This design was run with a modified .lib file in place of the original IHP SG13G2 PDK's. Gate delays, capacitances and power were changed (see the excerpt below), so these are not the results of the original IHP SG13G2. The PDK's .lef, .gds and wire RC files are unchanged.

## src/rtl/instr_stream_encoder_if.sv

```systemverilog
// Field-bundle stream into the encoder plus the instruction-memory write bus and load status.
// slave = encoder side, master = producer / memory side.
interface instr_stream_encoder_if #(
    parameter int ADDR_W = 8
);
    logic              in_valid;
    logic              in_ready;
    logic [4:0]        in_op;
    logic [4:0]        in_rs;
    logic [4:0]        in_rt;
    logic [4:0]        in_rd;
    logic [4:0]        in_shamt;
    logic [15:0]       in_imm;
    logic [25:0]       in_target;
    logic              in_last;

    logic              mem_we;
    logic [ADDR_W-1:0] mem_addr;
    logic [31:0]       mem_wdata;
    logic [ADDR_W:0]   word_count;
    logic              err;
    logic              core_release;

    modport slave (
        input  in_valid, in_op, in_rs, in_rt, in_rd, in_shamt, in_imm, in_target, in_last,
        output in_ready,
        output mem_we, mem_addr, mem_wdata, word_count, err, core_release
    );

    modport master (
        output in_valid, in_op, in_rs, in_rt, in_rd, in_shamt, in_imm, in_target, in_last,
        input  in_ready,
        input  mem_we, mem_addr, mem_wdata, word_count, err, core_release
    );
endinterface

```

## src/rtl/instr_stream_encoder.sv

```systemverilog
// Packs symbolic instruction fields into 32-bit words and loads them into instruction memory.
// Latency: one cycle from acceptance to the mem_we pulse.
// Backpressure: in_ready only in LOAD and never in a start cycle; independent of in_valid.
module instr_stream_encoder #(
    parameter int ADDR_W    = 8,
    parameter int BASE_ADDR = 0
) (
    input  logic                   clk,
    input  logic                   rst,
    input  logic                   start,
    instr_stream_encoder_if.slave  bus
);
    localparam logic [ADDR_W-1:0] BASE = ADDR_W'(BASE_ADDR);

    typedef enum logic [1:0] {IDLE, LOAD, FULL, DONE} state_t;

    typedef struct packed {
        logic [5:0] opcode;
        logic [4:0] rs;
        logic [4:0] rt;
        logic [4:0] rd;
        logic [4:0] shamt;
        logic [5:0] fun;
    } r_word_t;

    typedef struct packed {
        logic [5:0]  opcode;
        logic [4:0]  rs;
        logic [4:0]  rt;
        logic [15:0] imm;
    } i_word_t;

    state_t            state_q, state_d;
    logic [ADDR_W-1:0] ptr_q;
    logic [ADDR_W-1:0] addr_q;
    logic [31:0]       wdata_q;
    logic [ADDR_W:0]   count_q;
    logic              we_q;
    logic              err_q;

    logic              accept;
    logic              legal;
    logic [31:0]       enc_word;
    r_word_t           r_word;
    i_word_t           i_word;

    assign bus.in_ready = (state_q == LOAD) && !start;
    assign accept       = bus.in_valid && bus.in_ready;

    always_comb begin
        legal        = 1'b0;
        enc_word     = '0;
        r_word       = '{opcode: 6'b110000, rs: bus.in_rs, rt: bus.in_rt, rd: bus.in_rd,
                         shamt: bus.in_shamt, fun: {1'b0, bus.in_op}};
        i_word       = '{opcode: {3'b100, bus.in_op[2:0]}, rs: bus.in_rs, rt: bus.in_rt,
                         imm: bus.in_imm};
        if (bus.in_op <= 5'd13) begin
            legal    = 1'b1;
            enc_word = r_word;
        end else if (bus.in_op >= 5'd16 && bus.in_op <= 5'd23) begin
            // lw..slti are contiguous, so the low op bits select the I-type opcode directly
            legal    = 1'b1;
            enc_word = i_word;
        end else if (bus.in_op == 5'd24) begin
            legal    = 1'b1;
            enc_word = {6'b000000, bus.in_target};
        end
    end

    always_comb begin
        state_d = state_q;
        case (state_q)
            LOAD: begin
                if (accept) begin
                    if (bus.in_last) begin
                        state_d = DONE;
                    end else if (legal && (ptr_q == {ADDR_W{1'b1}})) begin
                        state_d = FULL;
                    end
                end
            end
            default: state_d = state_q;
        endcase
        if (start) begin
            state_d = LOAD;
        end
    end

    always_ff @(posedge clk) begin
        if (rst) begin
            state_q <= IDLE;
            ptr_q   <= BASE;
            addr_q  <= BASE;
            wdata_q <= '0;
            count_q <= '0;
            we_q    <= 1'b0;
            err_q   <= 1'b0;
        end else begin
            state_q <= state_d;
            we_q    <= accept && legal;
            if (start) begin
                ptr_q   <= BASE;
                addr_q  <= BASE;
                count_q <= '0;
                err_q   <= 1'b0;
            end else if (accept) begin
                if (legal) begin
                    addr_q  <= ptr_q;
                    wdata_q <= enc_word;
                    ptr_q   <= ptr_q + 1'b1;
                    count_q <= count_q + 1'b1;
                end else begin
                    err_q <= 1'b1;
                end
            end
        end
    end

    // A reset arriving while a write is registered suppresses that write
    assign bus.mem_we       = we_q && !rst;
    assign bus.mem_addr     = addr_q;
    assign bus.mem_wdata    = wdata_q;
    assign bus.word_count   = count_q;
    assign bus.err          = err_q;
    assign bus.core_release = (state_q == DONE);
endmodule

```

## src/flat_wrapper.sv

```systemverilog
// flat-port wrapper written by rule: the top's interface ports become plain ports
module instr_stream_encoder_flat 
#(
    parameter int ADDR_W    = 8,
    parameter int BASE_ADDR = 0
)
  (clk, rst, start, bus_in_valid, bus_in_op, bus_in_rs, bus_in_rt, bus_in_rd, bus_in_shamt, bus_in_imm, bus_in_target, bus_in_last, bus_in_ready, bus_mem_we, bus_mem_addr, bus_mem_wdata, bus_word_count, bus_err, bus_core_release);
  instr_stream_encoder_if #(.ADDR_W(ADDR_W)) bus_i ();
  input  logic clk;
  input  logic rst;
  input  logic start;
  input wire logic [$bits(bus_i.in_valid)-1:0] bus_in_valid;
  input wire logic [$bits(bus_i.in_op)-1:0] bus_in_op;
  input wire logic [$bits(bus_i.in_rs)-1:0] bus_in_rs;
  input wire logic [$bits(bus_i.in_rt)-1:0] bus_in_rt;
  input wire logic [$bits(bus_i.in_rd)-1:0] bus_in_rd;
  input wire logic [$bits(bus_i.in_shamt)-1:0] bus_in_shamt;
  input wire logic [$bits(bus_i.in_imm)-1:0] bus_in_imm;
  input wire logic [$bits(bus_i.in_target)-1:0] bus_in_target;
  input wire logic [$bits(bus_i.in_last)-1:0] bus_in_last;
  output wire logic [$bits(bus_i.in_ready)-1:0] bus_in_ready;
  output wire logic [$bits(bus_i.mem_we)-1:0] bus_mem_we;
  output wire logic [$bits(bus_i.mem_addr)-1:0] bus_mem_addr;
  output wire logic [$bits(bus_i.mem_wdata)-1:0] bus_mem_wdata;
  output wire logic [$bits(bus_i.word_count)-1:0] bus_word_count;
  output wire logic [$bits(bus_i.err)-1:0] bus_err;
  output wire logic [$bits(bus_i.core_release)-1:0] bus_core_release;
  assign bus_i.in_valid = bus_in_valid;
  assign bus_i.in_op = bus_in_op;
  assign bus_i.in_rs = bus_in_rs;
  assign bus_i.in_rt = bus_in_rt;
  assign bus_i.in_rd = bus_in_rd;
  assign bus_i.in_shamt = bus_in_shamt;
  assign bus_i.in_imm = bus_in_imm;
  assign bus_i.in_target = bus_in_target;
  assign bus_i.in_last = bus_in_last;
  assign bus_in_ready = bus_i.in_ready;
  assign bus_mem_we = bus_i.mem_we;
  assign bus_mem_addr = bus_i.mem_addr;
  assign bus_mem_wdata = bus_i.mem_wdata;
  assign bus_word_count = bus_i.word_count;
  assign bus_err = bus_i.err;
  assign bus_core_release = bus_i.core_release;
  instr_stream_encoder #(.ADDR_W(ADDR_W), .BASE_ADDR(BASE_ADDR)) u_core (.clk(clk), .rst(rst), .start(start), .bus(bus_i));
endmodule
```

## config.mk

```make
export PLATFORM = ihp-sg13g2
export DESIGN_NAME = instr_stream_encoder_flat
export DESIGN_NICKNAME = d
export VERILOG_FILES = /design/src/rtl/instr_stream_encoder_if.sv /design/src/rtl/instr_stream_encoder.sv /design/src/flat_wrapper.sv
export SDC_FILE = /design/constraint.sdc
export NUM_CORES = 1
export LEC_CHECK = 0
export BUFFER_PORTS_ARGS = -buffer_cell sg13g2_buf_2
export CAP_MARGIN = 40
export CELL_PAD_IN_SITES_DETAIL_PLACEMENT = 1
export CELL_PAD_IN_SITES_GLOBAL_PLACEMENT = 1
export CORE_UTILIZATION = 35
export DETAILED_ROUTE_END_ITERATION = 12
export GPL_ROUTABILITY_DRIVEN = 0
export GPL_TIMING_DRIVEN = 0
export LIB_FILES = /design/modified/sg13g2_stdcell_typ_1p20V_25C.lib
export PLACE_DENSITY_LB_ADDON = 0.05
export RECOVER_POWER = 50
export SLEW_MARGIN = 20
export SYNTH_ARGS = -nofsm -noshare
export SYNTH_HDL_FRONTEND = slang
export SYNTH_SLANG_ARGS = --single-unit
```

## constraint.sdc

```tcl
create_clock -name clk -period 1.11 [get_ports clk]
set_clock_uncertainty 0.2 [all_clocks]
set_input_delay 0.222 -clock clk [delete_from_list [all_inputs] [get_ports clk]]
set_output_delay 0.222 -clock clk [all_outputs]
set_load 0.1 [all_outputs]
```

## ihp-sg13g2_excerpts/config.mk

```make
# Some lines of ihp-sg13g2/config.mk
# A value set with ?= is a default, which the design's own settings replace.
export DONT_USE_CELLS += \
sg13g2_lgcp_1 \
sg13g2_sighold \
sg13g2_slgcp_1 \
sg13g2_dfrbp_2
export IO_PLACER_V ?= Metal2
export IO_PLACER_H ?= Metal3
export MIN_ROUTING_LAYER    ?= Metal2
export MAX_ROUTING_LAYER    ?= Metal5
```

## ihp-sg13g2_excerpts/tech.lef

```lef
# Some lines of ihp-sg13g2/lef/sg13g2_tech.lef
LAYER Metal1
  TYPE ROUTING ;
  DIRECTION HORIZONTAL ;
  PITCH 0.42 ;
  WIDTH 0.16 ;
END Metal1
LAYER Metal2
  TYPE ROUTING ;
  DIRECTION VERTICAL ;
  PITCH 0.48 ;
  WIDTH 0.20 ;
END Metal2
LAYER Metal3
  TYPE ROUTING ;
  DIRECTION HORIZONTAL ;
  PITCH 0.42 ;
  WIDTH 0.20 ;
END Metal3
LAYER Metal4
  TYPE ROUTING ;
  DIRECTION VERTICAL ;
  PITCH 0.48 ;
  WIDTH 0.20 ;
END Metal4
LAYER Metal5
  TYPE ROUTING ;
  DIRECTION HORIZONTAL ;
  PITCH 0.42 ;
  WIDTH 0.20 ;
END Metal5
# Some lines of ihp-sg13g2/lef/sg13g2_stdcell.lef
SITE CoreSite
  CLASS CORE ;
  SIZE 0.48 BY 3.78 ;
END CoreSite
```

## ihp-sg13g2_excerpts/setRC.tcl

```tcl
# Some lines of ihp-sg13g2/setRC.tcl
# Resistance in kohm and capacitance in pF, per um of wire. Final timing uses extracted values instead.
set_layer_rc -layer Metal2 -resistance 2.53519E-03 -capacitance 1.69121E-04
set_layer_rc -layer Metal3 -resistance 1.54329E-03 -capacitance 1.82832E-04
set_layer_rc -layer Metal4 -resistance 6.31424E-04 -capacitance 1.66454E-04
set_layer_rc -layer Metal5 -resistance 6.84051E-04 -capacitance 8.57431E-05
set_wire_rc -signal -resistance 2.07259E-03 -capacitance 1.73072E-04
set_wire_rc -clock -resistance 2.48603E-03 -capacitance 1.44812E-04
```

## ihp-sg13g2_excerpts/modified/cells.lib

```liberty
/* Modified .lib (not the original IHP SG13G2 values) */
/* Excerpt of the modified library that the flow read. Cells: for some kinds of gate, the type with
   the most instances after synthesis (run 1). It also covers part of the worst setup path after
   synthesis (run 1). Delay tables are given for some arcs of that path, cut to the rows and columns
   near its slews and loads. The other tables are samples, cut to their first index points.
   Everything else is left out. */
/* /design/modified/sg13g2_stdcell_typ_1p20V_25C.lib (modified) */
library (sg13g2_stdcell_typ_1p20V_25C) {
  delay_model : table_lookup;
  capacitive_load_unit (1,pf);
  leakage_power_unit : "1pW";
  time_unit : "1ns";
  voltage_unit : "1V";
  nom_voltage : 1.2;
  power_lut_template (POWER_7x7ds1) {
    variable_1 : input_transition_time;
    variable_2 : total_output_net_capacitance;
  }
  lu_table_template (TIMING_DELAY_7x7ds1) {
    variable_1 : input_net_transition;
    variable_2 : total_output_net_capacitance;
  }
  power_lut_template (passive_POWER_7x1ds1) {
    variable_1 : input_transition_time;
  }
  cell (sg13g2_a21oi_1) {
    area : 9.072;
    cell_leakage_power : 119.056;
    pin (Y) {
      direction : "output";
      function : "!((A1*A2)+B1)";
      max_capacitance : 0.3;
      timing () {
        related_pin : "A1";
        timing_sense : negative_unate;
        timing_type : combinational;
        cell_rise (TIMING_DELAY_7x7ds1) {
          index_1 ("0.0186, 0.0966");
          index_2 ("0.001, 0.0234");
          values ( \
            "0.0403428, 0.153685", \
            "0.0624771, 0.181599" \
          );
        }
      }
    }
    pin (A1) {
      direction : "input";
      capacitance : 0.00220016;
    }
    pin (A2) {
      direction : "input";
      capacitance : 0.00222613;
    }
    pin (B1) {
      direction : "input";
      capacitance : 0.00210115;
    }
  }
  cell (sg13g2_and2_1) {
    area : 9.072;
    cell_leakage_power : 264.211;
    pin (X) {
      direction : "output";
      function : "(A*B)";
      max_capacitance : 0.3;
      timing () {
        related_pin : "A";
        timing_sense : positive_unate;
        timing_type : combinational;
        cell_rise (TIMING_DELAY_7x7ds1) {
          index_1 ("0.0186, 0.0966, 0.174");
          index_2 ("0.001, 0.0234");
          values ( \
            "0.0404415, 0.0824", \
            "0.0600772, 0.102629", \
            "0.0729627, 0.116019" \
          );
        }
      }
    }
    pin (A) {
      direction : "input";
      capacitance : 0.00200862;
    }
    pin (B) {
      direction : "input";
      capacitance : 0.00200353;
    }
  }
  cell (sg13g2_buf_1) {
    area : 7.2576;
    cell_leakage_power : 135.69;
    pin (X) {
      direction : "output";
      function : "A";
      max_capacitance : 0.3;
      timing () {
        related_pin : "A";
        timing_sense : positive_unate;
        timing_type : combinational;
        cell_fall (TIMING_DELAY_7x7ds1) {
          index_1 ("0.0186, 0.0966");
          index_2 ("0.001, 0.0234, 0.039");
          values ( \
            "0.0469015, 0.096023, 0.127069", \
            "0.0760784, 0.126501, 0.157606" \
          );
        }
      }
    }
    pin (A) {
      direction : "input";
      capacitance : 0.00215022;
    }
  }
  cell (sg13g2_buf_2) {
    area : 9.072;
    pin (X) {
      direction : "output";
      function : "A";
      max_capacitance : 0.6;
      timing () {
        related_pin : "A";
        timing_sense : positive_unate;
        timing_type : combinational;
        cell_fall (TIMING_DELAY_7x7ds1) {
          index_1 ("0.0186, 0.0966");
          index_2 ("0.001, 0.0468");
          values ( \
            "0.0543325, 0.109086", \
            "0.0866225, 0.142533" \
          );
        }
      }
    }
    pin (A) {
      direction : "input";
      capacitance : 0.0024883;
    }
  }
  cell (sg13g2_dfrbpq_1) {
    area : 48.9888;
    cell_leakage_power : 515.621;
    pin (Q) {
      direction : "output";
      function : "IQ";
      max_capacitance : 0.3;
      timing () {
        related_pin : "CLK";
        timing_sense : non_unate;
        timing_type : rising_edge;
        cell_rise (TIMING_DELAY_7x7ds1) {
          index_1 ("0.0186, 0.0966, 0.174");
          index_2 ("0.001, 0.0234, 0.039");
          values ( \
            "0.112545, 0.15952, 0.190708", \
            "0.139596, 0.186985, 0.218256", \
            "0.158077, 0.20538, 0.236643" \
          );
        }
      }
    }
    pin (CLK) {
      direction : "input";
      capacitance : 0.00240962;
      internal_power () {
        rise_power (passive_POWER_7x1ds1) {
          index_1 ("0.0186, 0.0966");
          values ( \
            "0.00784323, 0.00756895" \
          );
        }
      }
    }
    pin (D) {
      direction : "input";
      capacitance : 0.00123507;
    }
    pin (RESET_B) {
      direction : "input";
      capacitance : 0.00442539;
    }
    ff (IQ,IQN) {
      clear : "RESET_B'";
      clocked_on : "CLK";
      next_state : "D";
    }
  }
  cell (sg13g2_inv_1) {
    area : 5.4432;
    cell_leakage_power : 97.0249;
    pin (Y) {
      direction : "output";
      function : "!(A)";
      max_capacitance : 0.3;
      timing () {
        related_pin : "A";
        timing_sense : negative_unate;
        timing_type : combinational;
        cell_rise (TIMING_DELAY_7x7ds1) {
          index_1 ("0.0186, 0.0966");
          index_2 ("0.001, 0.0234");
          values ( \
            "0.0133671, 0.055183", \
            "0.0258917, 0.0827964" \
          );
        }
      }
      internal_power () {
        related_pin : "A";
        rise_power (POWER_7x7ds1) {
          index_1 ("0.0186, 0.0966, 0.174");
          index_2 ("0.001, 0.0234, 0.039");
          values ( \
            "0.00154874, 0.00199158, 0.00198549", \
            "0.00154828, 0.00174507, 0.00182326", \
            "0.00173543, 0.00168825, 0.00173549" \
          );
        }
      }
    }
    pin (A) {
      direction : "input";
      capacitance : 0.00215059;
    }
  }
  cell (sg13g2_mux2_1) {
    area : 18.144;
    cell_leakage_power : 310.387;
    pin (X) {
      direction : "output";
      function : "(!S*A0)+(S*A1)";
      max_capacitance : 0.3;
      timing () {
        related_pin : "A0";
        timing_sense : positive_unate;
        timing_type : combinational;
        cell_rise (TIMING_DELAY_7x7ds1) {
          index_1 ("0.0186, 0.0966");
          index_2 ("0.001, 0.0234");
          values ( \
            "0.0738744, 0.139909", \
            "0.107082, 0.173428" \
          );
        }
      }
    }
    pin (A0) {
      direction : "input";
      capacitance : 0.00239127;
    }
    pin (A1) {
      direction : "input";
      capacitance : 0.00248076;
    }
    pin (S) {
      direction : "input";
      capacitance : 0.00434327;
    }
  }
  cell (sg13g2_nand4_1) {
    area : 10.8864;
    cell_leakage_power : 149.262;
    pin (Y) {
      direction : "output";
      function : "!(A*B*C*D)";
      max_capacitance : 0.3;
      timing () {
        related_pin : "A";
        timing_sense : negative_unate;
        timing_type : combinational;
        cell_rise (TIMING_DELAY_7x7ds1) {
          index_1 ("0.0186, 0.0966, 0.174");
          index_2 ("0.001, 0.0234");
          values ( \
            "0.0160801, 0.0535439", \
            "0.0309899, 0.0790588", \
            "0.0383922, 0.0994056" \
          );
        }
      }
    }
    pin (A) {
      direction : "input";
      capacitance : 0.00246909;
    }
    pin (B) {
      direction : "input";
      capacitance : 0.00258889;
    }
    pin (C) {
      direction : "input";
      capacitance : 0.002605;
    }
    pin (D) {
      direction : "input";
      capacitance : 0.00257943;
    }
  }
  cell (sg13g2_nor2b_1) {
    area : 9.072;
    pin (Y) {
      direction : "output";
      function : "!(A+!B_N)";
      max_capacitance : 0.3;
      timing () {
        related_pin : "A";
        timing_sense : negative_unate;
        timing_type : combinational;
        cell_rise (TIMING_DELAY_7x7ds1) {
          index_1 ("0.0186, 0.0966, 0.174");
          index_2 ("0.039, 0.0648, 0.108, 0.18");
          values ( \
            "0.198857, 0.313088, 0.504385, 0.822845", \
            "0.226105, 0.34077, 0.532406, 0.851235", \
            "0.252952, 0.367293, 0.558847, 0.877538" \
          );
        }
      }
    }
    pin (A) {
      direction : "input";
      capacitance : 0.00233878;
    }
    pin (B_N) {
      direction : "input";
      capacitance : 0.00181274;
    }
  }
  cell (sg13g2_nor3_1) {
    area : 9.072;
    cell_leakage_power : 88.4282;
    pin (Y) {
      direction : "output";
      function : "!(A+B+C)";
      max_capacitance : 0.3;
      internal_power () {
        related_pin : "C";
        rise_power (POWER_7x7ds1) {
          index_1 ("0.0186, 0.0966");
          index_2 ("0.001, 0.0234, 0.039");
          values ( \
            "0.0026707, 0.00296447, 0.00295869", \
            "0.00254933, 0.00277159, 0.00278515" \
          );
        }
      }
    }
    pin (A) {
      direction : "input";
      capacitance : 0.00240878;
    }
    pin (B) {
      direction : "input";
      capacitance : 0.00241781;
    }
    pin (C) {
      direction : "input";
      capacitance : 0.00231901;
    }
  }
  cell (sg13g2_o21ai_1) {
    area : 9.072;
    cell_leakage_power : 211.489;
    pin (Y) {
      direction : "output";
      function : "!((A1+A2)*B1)";
      max_capacitance : 0.3;
      timing () {
        related_pin : "A1";
        timing_sense : negative_unate;
        timing_type : combinational;
        cell_rise (TIMING_DELAY_7x7ds1) {
          index_1 ("0.0186, 0.0966");
          index_2 ("0.001, 0.0234, 0.039");
          values ( \
            "0.0621626, 0.207973, 0.307815", \
            "0.0886739, 0.23811, 0.338215" \
          );
        }
      }
    }
    pin (A1) {
      direction : "input";
      capacitance : 0.00333783;
    }
    pin (A2) {
      direction : "input";
      capacitance : 0.00330719;
    }
    pin (B1) {
      direction : "input";
      capacitance : 0.00317753;
    }
  }
  cell (sg13g2_or2_1) {
    area : 9.072;
    cell_leakage_power : 112.597;
    pin (X) {
      direction : "output";
      function : "(A+B)";
      max_capacitance : 0.3;
      timing () {
        related_pin : "A";
        timing_sense : positive_unate;
        timing_type : combinational;
        cell_rise (TIMING_DELAY_7x7ds1) {
          index_1 ("0.0186, 0.0966, 0.174");
          index_2 ("0.001, 0.0234");
          values ( \
            "0.0366384, 0.0795216", \
            "0.0607948, 0.104018", \
            "0.0763731, 0.120162" \
          );
        }
      }
    }
    pin (A) {
      direction : "input";
      capacitance : 0.00214781;
    }
    pin (B) {
      direction : "input";
      capacitance : 0.00199849;
    }
  }
  cell (sg13g2_tiehi) {
    area : 7.2576;
    cell_leakage_power : 92.3251;
    pin (L_HI) {
      direction : "output";
      function : "1";
    }
  }
}
```

Results with the modified .lib:
Cells and area after synthesis (run 1), for the excerpt's cell types
Cells by type: dfrbpq_1 (number 60, area of all instances 2939.3 sq um); inv_1 (number 54, area of all instances 293.9 sq um); nor3_1 (number 42, area of all instances 381.0 sq um); a21oi_1 (number 32, area of all instances 290.3 sq um); buf_1 (number 21, area of all instances 152.4 sq um); o21ai_1 (number 20, area of all instances 181.4 sq um); and2_1 (number 17, area of all instances 154.2 sq um); mux2_1 (number 16, area of all instances 290.3 sq um); nand4_1 (number 14, area of all instances 152.4 sq um); buf_2 (number 13, area of all instances 117.9 sq um); nor2b_1 (number 3, area of all instances 27.2 sq um); or2_1 (number 3, area of all instances 27.2 sq um); tiehi (number 1, area of all instances 7.3 sq um); other types (20) (number 120, area of all instances 1378.5 sq um); all cells (number 416, area of all instances 6393.5 sq um).

Worst setup path after synthesis (run 1), arc by arc
Ideal clock, no wire load.

Kind: input port to output port. Input arrival: 0.2220 ns.

Arc by arc: buf_2 (arc A -> X, transitions fall -> fall, slew at the input 0.0000 ns, output load 0.0188 pF, arc delay 0.0678 ns); buf_1 (arc A -> X, transitions fall -> fall, slew at the input 0.0365 ns, output load 0.0219 pF, arc delay 0.0997 ns); nor2b_1 (arc A -> Y, transitions fall -> rise, slew at the input 0.0673 ns, output load 0.1000 pF, arc delay 0.4864 ns).

Data arrival time: 0.8759 ns. Data required time: 0.6880 ns. Slack: -0.1879 ns.

Results with the modified .lib:
==> results.md, run 1 <==
Status:
- The run finished, with violations left.
- The final reports fail on fanout limit.

Setup path:
- In this design, the stage delay of the slowest critical-path cell is approximately 0.35 ns.
- Traced cell by cell, the critical path runs through buf_1 -> dlygate4sd3_1 -> o21ai_1 -> dlygate4sd3_1 -> nor2b_1.
- STA classifies the critical path endpoint as a flop.
- At the worst endpoint, the arrival time is 1.09 ns.
- The startpoint kind of the worst setup timing path is an input port.
- The data required time at the worst endpoint is between 1 and 1.5 ns.
- The class of the most critical setup path is in2reg.
- The cell type of the slowest stage on the worst timing path is sg13g2_dlygate4sd3_1.
- In this run the worst path has a maximum fanout of 4.
- The cell type with the highest occurrence count on the critical path is sg13g2_dlygate4sd3_1.
- The number of buffers and inverters on the critical path is 3.
- Broken down by cell family, the worst path's largest delay share belongs to buffers and inverters.

Power and ir drop:
- VDD sags by at most about 8.4 mV.
- The completed layout was analyzed and its total power is ~4.7 mW.
- The share of total power dissipated in sequential elements is 0.456.
- The switching power is 1.082 mW.
- The internal portion of the total power is roughly 3.6 mW.
- The clock share of power is 0.381.
- In this run the static leakage power is 729.2 nW.
- The power density relative to cell area is approximately 470 nW/µm².
- Of the total power, the share spent switching nets is 0.2314.
- The fraction of power consumed by combinational cells is 0.163.

Die:
- roughly 130 I/O pins were placed.
- The core region is between 15,000 and 20,000 µm².
- Row generation in the floorplan step produced 35 rows.
- The initial core utilization is 0.3583.
- The die is ~170 µm wide.
- The die extent in y is between 150 and 200 µm.
- The overall die area is 28,950 µm².
- The tap cell count is 0.

Route:
- The post-route Metal2 wirelength is roughly 13,000 µm.
- The sum of Metal3 wire segment lengths after detailed routing is approximately 7900 µm.
- The detail-routed net length per standard cell is 29.41 µm.
- The Metal4 routed wirelength is between 500 and 600 µm.
- Using the TritonRoute via totals, the vias-per-cell ratio works out to around 5.5.
- Detailed routing inserted a total of 4,000 vias.
- The detailed-route wire length is around 21,000 µm.
- The first routing iteration left between 300 and 400 violations.
- The number of design rule violations left after detail routing is 0.
- The detailed-routing iteration count for the pre-antenna-repair pass is 4.
- The count of nets left with antenna violations once routing finished came out at 0.

Global routing:
- The most used routing layer is Metal2.
- The initial antenna violation count was 0.
- The final global-route overflow total is 0.
- The global router's overall resource usage is 0.1003.
- The global-route wire length before repair is around 32,000 µm.
- The Metal2 capacity usage during global routing is 0.2819.
- The via count of the first global-routing pass came to ~4,300.
- The pin count of the biggest net entering global routing is 17.
- The Metal3 track demand over resource in global routing is 0.1351.
- The global-route Metal4 utilization is 0.0007862.

Synth:
- The average instance in the mapped netlist occupies ~15 µm².
- The number of distinct library cells after synthesis is 33.
- The count of synthesis-stage warnings from yosys is 1.
- Synthesis produced roughly 420 cells.
- Counting flops and latches in the post-synthesis netlist gives 60.
- The synthesized netlist occupies a cell area of 6394 µm².
- The share of the yosys chip area belonging to registers is 0.4597.

CTS:
- The maximum level of the CTS H-tree is 4.
- The number of clock sinks is 60.
- The CTS tree is done.
- At the later pin of the worst-skew pair, clock insertion delay measures between 0.2 and 0.3 ns.
- The buffer depth of the longest clock path is 2.
- The number of buffers added by the clock tree synthesis step is 17.
- The tree is rooted in a sg13g2_buf_4.
- The clock-pin slew reported for the worst setup and hold paths after clock tree synthesis is roughly 0.030 ns.

Layout:
- In the final layout, the multi-input gates occupy between 2000 and 3000 µm².
- The diode insertion count for antenna repair is 0.
- The layout-stage area growth over the synthesis result is 55.11%.
- The most common library cell in the layout ignoring fill and taps is sg13g2_buf_2.
- The sequential cell area in the final layout is 2941 µm².
- The fraction of layout instances using a drive strength above 1 is 0.2677.
- The number of inserted filler cells in the final layout is approximately 1,200.
- Leaving out fill and tap cells, the most frequent cells in the layout are 139 x sg13g2_buf_2, 70 x sg13g2_dlygate4sd3_1, 60 x sg13g2_tiehi.
- After the last flow step, the layout net total stands at around 790.

STA:
- Setup total negative slack on the finished layout was measured at 0 ns.
- At the pin with the least slew margin, the transition time is approximately 0.24 ns.
- The number of max-fanout violations in the final report came to 1.
- Dividing the final minimum period by the clock period gives 0.9822.
- The count of pins over their slew limit is 0.
- In this run the tightest slew margin relative to its limit is 0.9038.
- After layout, the minimum clock period comes to about 1.1 ns.
- The final hold violation count is 0.
- Setup repair after global routing left no endpoint under its margin.
- The smallest hold slack is 0.005697 ns.
- The fmax is 917.3 MHz.
- The number of failing setup endpoints in the final timing report is 0.

Placed design:
- The HPWL after detailed placement is approximately 15,000 µm.
- The number of buffers added on ports is around 120.

Worst hold path:
- The worst hold path class is reg2reg.

Job:
- Across the run, the number of max-cap violations was 0.
-- final cells by class --
cell class	count	share of cell area
Buffer	37	0.03970
Clock buffer	21	0.04318
Inverter	54	0.02964
Multi-Input combinational cell	260	0.2777
Sequential cell	60	0.2966
Tie cell	61	0.04464
Timing Repair Buffer	228	0.2686
-- per-layer routing --
| metal | part of all wire | up-vias |
|---|---|---|
| Metal1 | - | 2056 |
| Metal5 | 0.00066 | - |
| Metal3 | 0.37 | 77 |
| Metal2 | 0.60 | 1865 |
| Metal4 | 0.025 | 2 |
-- power groups by stage --
stage / clock, mW / sequential [mW] / combinational (mW)
finish: 1.78 / 2.13 / 0.763
global route: 1.90 / 2.14 / 0.822
CTS: 1.82 / 2.13 / 0.734
detailed placement: 0 / 2.15 / 0.576
global placement: 0 / 2.15 / 0.536
floorplan: 0 / 2.28 / 0.214
-- synth_stat cells, drive strengths merged --
library cell,number,area (µm²)
a21o,3,38.10
a21oi,32,290.3
a221oi,24,348.4
a22oi,13,141.0
and2,17,154.2
and3,2,25.40
and4,4,58.06
buf,40,406.4
dfrbpq,60,2939
inv,54,293.9
mux2,16,290.3
nand2,15,112.5
nand3,14,127.0
nand3b,2,25.40
nand4,14,152.4
nor2,24,177.8
nor2b,4,39.92
nor3,50,511.7
nor4,1,10.89
o21ai,20,181.4
or2,3,27.22
or3,1,12.70
or4,1,14.52
tiehi,1,7.258
tielo,1,7.258
-- state kept, by name, indices dropped and copies added, names as in the netlist --
signal,count
u_core.bus.err,1
u_core.bus.mem_addr,8
u_core.bus.mem_wdata,31
u_core.bus.word_count,9
u_core.ptr_q,8
u_core.state_q,2
u_core.we_q,1
-- worst reg2reg max path, stage by stage, from the launching register on --
cell	delay (ns)
sg13g2_dfrbpq_2	0.14
sg13g2_nor2_2	0.05
sg13g2_and3_1	0.15
sg13g2_nand2_2	0.06
sg13g2_buf_4	0.07
sg13g2_buf_2	0.10
sg13g2_a221oi_1	0.17
-- repair_timing --
item                       CTS  global route
pin swaps                    1             4
hold buffers                66             4
setup buffers                1             2
gates resized for setup     28            17
setup endpoints to repair   45            59
hold endpoints to repair    30             9
-- stage by stage --
stage | utilization | setup slack, ns | instance area (µm²) | cells
after CTS | 0.5493 | -0.004404 | 9801 | 718
after global placement | 0.4440 | -0.1709 | 7923 | 596
final | 0.5558 | 0.01981 | 9918 | 721
after floorplan | - | 0.02819 | 6826 | 475
after detailed placement | 0.4579 | -0.3888 | 8170 | 630
after global routing | 0.5558 | 0.002266 | 9918 | 721
-- path summary, 6_finish.rpt --
check / slack [ns] / depth (start not counted) / from / end
max: 0.02 / 5 / start / u_core.state_q[0]
min: 0.006 / 2 / u_core.bus.err / u_core.bus.err
max reg2reg: 0.06 / 6 / u_core.state_q[1] / u_core.bus.mem_wdata[10]
min reg2reg: 0.006 / 2 / u_core.bus.err / u_core.bus.err
-- cells by family after synthesis --
logic type / Yosys count / share of synthesized area
flops: 60 / 0.4597
buf+inv: 94 / 0.1095
compound gates: 92 / 0.1563
other cells: 2 / 0.002270
mux: 16 / 0.04541
simple gates: 152 / 0.2267
Power figures use the tool's default switching activity.
==> inputs of run 2 (changes only) <==
--- a/config.mk
+++ b/config.mk
@@ -9,7 +9,7 @@
 export CAP_MARGIN = 40
 export CELL_PAD_IN_SITES_DETAIL_PLACEMENT = 1
 export CELL_PAD_IN_SITES_GLOBAL_PLACEMENT = 1
-export CORE_UTILIZATION = 35
+export CORE_UTILIZATION = 40
 export DETAILED_ROUTE_END_ITERATION = 12
 export GPL_ROUTABILITY_DRIVEN = 0
 export GPL_TIMING_DRIVEN = 0
Results with the modified .lib:
==> results.md, run 2 (synthesis results as in run 1) <==
CTS:
- The number of buffers added by the clock tree synthesis step came to 17 (unchanged).
- The clock latency at the later pin of the worst-skew pair is 0.28 ns (was 0.29 ns).
- The CTS tree is done (unchanged).
- The number of clock sinks is 60 (unchanged).
- The maximum level of the CTS H-tree was 4 (unchanged).
- The clock-pin slew reported for the worst setup and hold paths after clock tree synthesis was 0.03 ns (about the same).
- The buffer depth of the longest clock path came to 2 (unchanged).
- The cell at the root of the clock tree is sg13g2_buf_4 (unchanged).

Setup path:
- The class of the most critical setup path is in2reg (unchanged).
- The category of the worst setup path capture point is a flop (unchanged).
- The data required time at the worst endpoint is 1.11 ns (about the same).
- The data arrival time of the critical path is 1.08 ns (was 1.09 ns).
- The startpoint kind of the worst setup timing path is an input port (unchanged).
- The largest driver fanout on the critical path is 4 (unchanged).

Route:
- The first-iteration detailed-routing DRC count was 293 (was 319).
- The vias per cell is 5.793 (was 5.548).
- The total vias in the final route is 4,177 (was 4,000).
- The detailed-route wire length is 21,660 µm (was 21,200 µm).
- The number of design rule violations left after detail routing is 0 (unchanged).
- The post-route Metal2 wirelength was 12,970 µm (was 12,720 µm).
- The Metal4 routed wirelength came to 795 µm (was 530 µm).
- The detail-routed net length per standard cell is 30.04 µm (was 29.41 µm).
- The sum of Metal3 wire segment lengths after detailed routing was 7897 µm (was 7936 µm).
- The detailed-routing iteration count for the pre-antenna-repair pass is 4 (unchanged).
- The residual antenna-violating net count after detailed routing was 0 (unchanged).

Layout:
- The net count of the finished layout came to 791 (unchanged).
- The layout-stage area growth over the synthesis result is 56.24% (was 55.11%).
- The non-filler instance count after layout was 721 (unchanged).
- The diode insertion count for antenna repair came to 0 (unchanged).
- The fraction of layout instances using a drive strength above 1 is 0.2732 (was 0.2677).
- The area of all placed cells without fillers was 9990 µm² (was 9918 µm²).
- The number of flip-flops under the largest register name is 31 (unchanged).
- The most common library cell in the layout ignoring fill and taps is sg13g2_buf_2 (unchanged).
- Top library cells by usage in the layout, fill and taps aside: 136 x sg13g2_buf_2, 69 x sg13g2_dlygate4sd3_1, 60 x sg13g2_tiehi (was 139 x sg13g2_buf_2, 70 x sg13g2_dlygate4sd3_1, 60 x sg13g2_tiehi).
- The number of inserted filler cells in the final layout is 1,084 (was 1,246).

Placed design:
- The area of placed instances is 8170 µm² (unchanged).
- The number of cells in the design after placement is 630 (unchanged).
- The number of buffers added on ports was 121 (unchanged).
- The HPWL after detailed placement is 14,700 µm (was 15,220 µm).

STA:
- The final hold violation count came to 1 (was 0).
- The smallest hold slack is -0.00005984 ns (was 0.005697 ns).
- The number of max-fanout violations in the final report came to 1 (unchanged).
- The transition at the pin with the smallest max-transition slack is 0.2694 ns (was 0.2412 ns).
- The tightest slew margin relative to the limit is 0.8925 (was 0.9038).
- The count of pins over their slew limit is 0 (unchanged).
- The clock period minus worst slack is 1.079 ns (was 1.090 ns).
- The fmax is 926.6 MHz (was 917.3 MHz).
- The number of failing setup endpoints in the final timing report is 0 (unchanged).
- The fraction of the cycle the final worst path needs is 0.9722 (was 0.9822).

Die:
- The die extent in y was 161.4 µm (was 170.2 µm).
- The chip width is 161.4 µm (was 170.2 µm).
- The placeable core region is 15,690 µm² (was 17,840 µm²).
- The count of pins on the block boundary came to 125 (unchanged).
- The initial core utilization is 0.4076 (was 0.3583).
- The overall die area came to 26,060 µm² (was 28,950 µm²).
- The tap cell count was 0 (unchanged).
- The number of core rows is 33 (was 35).

Global routing:
- The via count of the first global-routing pass is 4,300 (was 4,288).
- The initial antenna violation count is 0 (unchanged).
- The global router's overall resource usage is 0.1120 (was 0.1003).
- The global-route wire length before repair was 32,660 µm (was 31,920 µm).
- The final global-route overflow total is 0 (unchanged).
- The pin count of the biggest net entering global routing is 17 (unchanged).

Status:
- Violated checks: hold timing, fanout limit (was fanout limit).
- Run status: finished with violations (unchanged).

Worst hold path:
- The worst hold path class is in2reg (was reg2reg).

Power and ir drop:
- The leakage power total is 495.8 nW (was 729.2 nW).
- The worst IR drop on VDD came to 5.635 mV (was 8.404 mV).
- The power density relative to cell area came to 469.6 nW/µm² (was 471.5 nW/µm²).

Job:
- The max-cap check violation count is 0 (unchanged).
## run 2: cell type report
cell class,count,area [µm²],area share
repair buffers,227,2703,0.2706
clock buffers,21,428.2,0.04286
tie cells,61,442.7,0.04432
flip-flops and latches,60,2941,0.2944
plain buffers,38,426.4,0.04268
multi-input cells,260,2754,0.2757
inverters,54,293.9,0.02942
## run 2: per-stage QoR
step	setup slack, ns	TNS [ns]	utilization	power (mW)
after detailed placement	-0.4152	-18.11	0.5208	2.721
final	0.03083	0	0.6368	4.692
after global placement	-0.1751	-5.711	0.5051	2.680
after global routing	-0.001096	-0.001096	0.6368	4.875
after CTS	0.004600	0	0.6294	4.673
after floorplan	0.02819	0	-	2.496
## run 2: critical path, cell delays in order
cell,delay (ns)
sg13g2_buf_2,0.07
sg13g2_dlygate4sd3_1,0.35
sg13g2_o21ai_1,0.08
sg13g2_dlygate4sd3_1,0.34
sg13g2_nor2b_1,0.02
## run 2: final timing paths
path | slack (ns) | depth (start not counted) | end | from
worst max-delay path | 0.03 | 5 | u_core.state_q[0] | start
worst min-delay path | -0.00006 | 4 | u_core.bus.mem_addr[0] | bus_in_valid
worst max register to register | 0.06 | 7 | u_core.ptr_q[6] | u_core.state_q[1]
worst min register to register | -0.00006 | 2 | u_core.bus.err | u_core.bus.err
## run 2: repair_timing
item | 4_1_cts | 5_1_grt
pin swaps | 2 | 7
hold buffers | 69 | 0
setup buffers | 2 | 1
endpoints found under the hold margin | 33 | 0
setup endpoints to repair | 45 | 56
gates resized for setup | 28 | 28
## run 2: power by group
| part | internal (mW) | switching [mW] |
|---|---|---|
| Combinational | 0.347 | 0.435 |
| Sequential | 2.12 | 0.0163 |
| Clock | 1.14 | 0.638 |
| Total | 3.60 | 1.09 |
## run 2: per-layer routing
layer   GRT usage  vias up  part of all wire
Metal5          0        -                 0
Metal4   0.005574        0             0.037
Metal3     0.1421      115              0.36
Metal2     0.3231     2006              0.60
Metal1          -     2056                 -
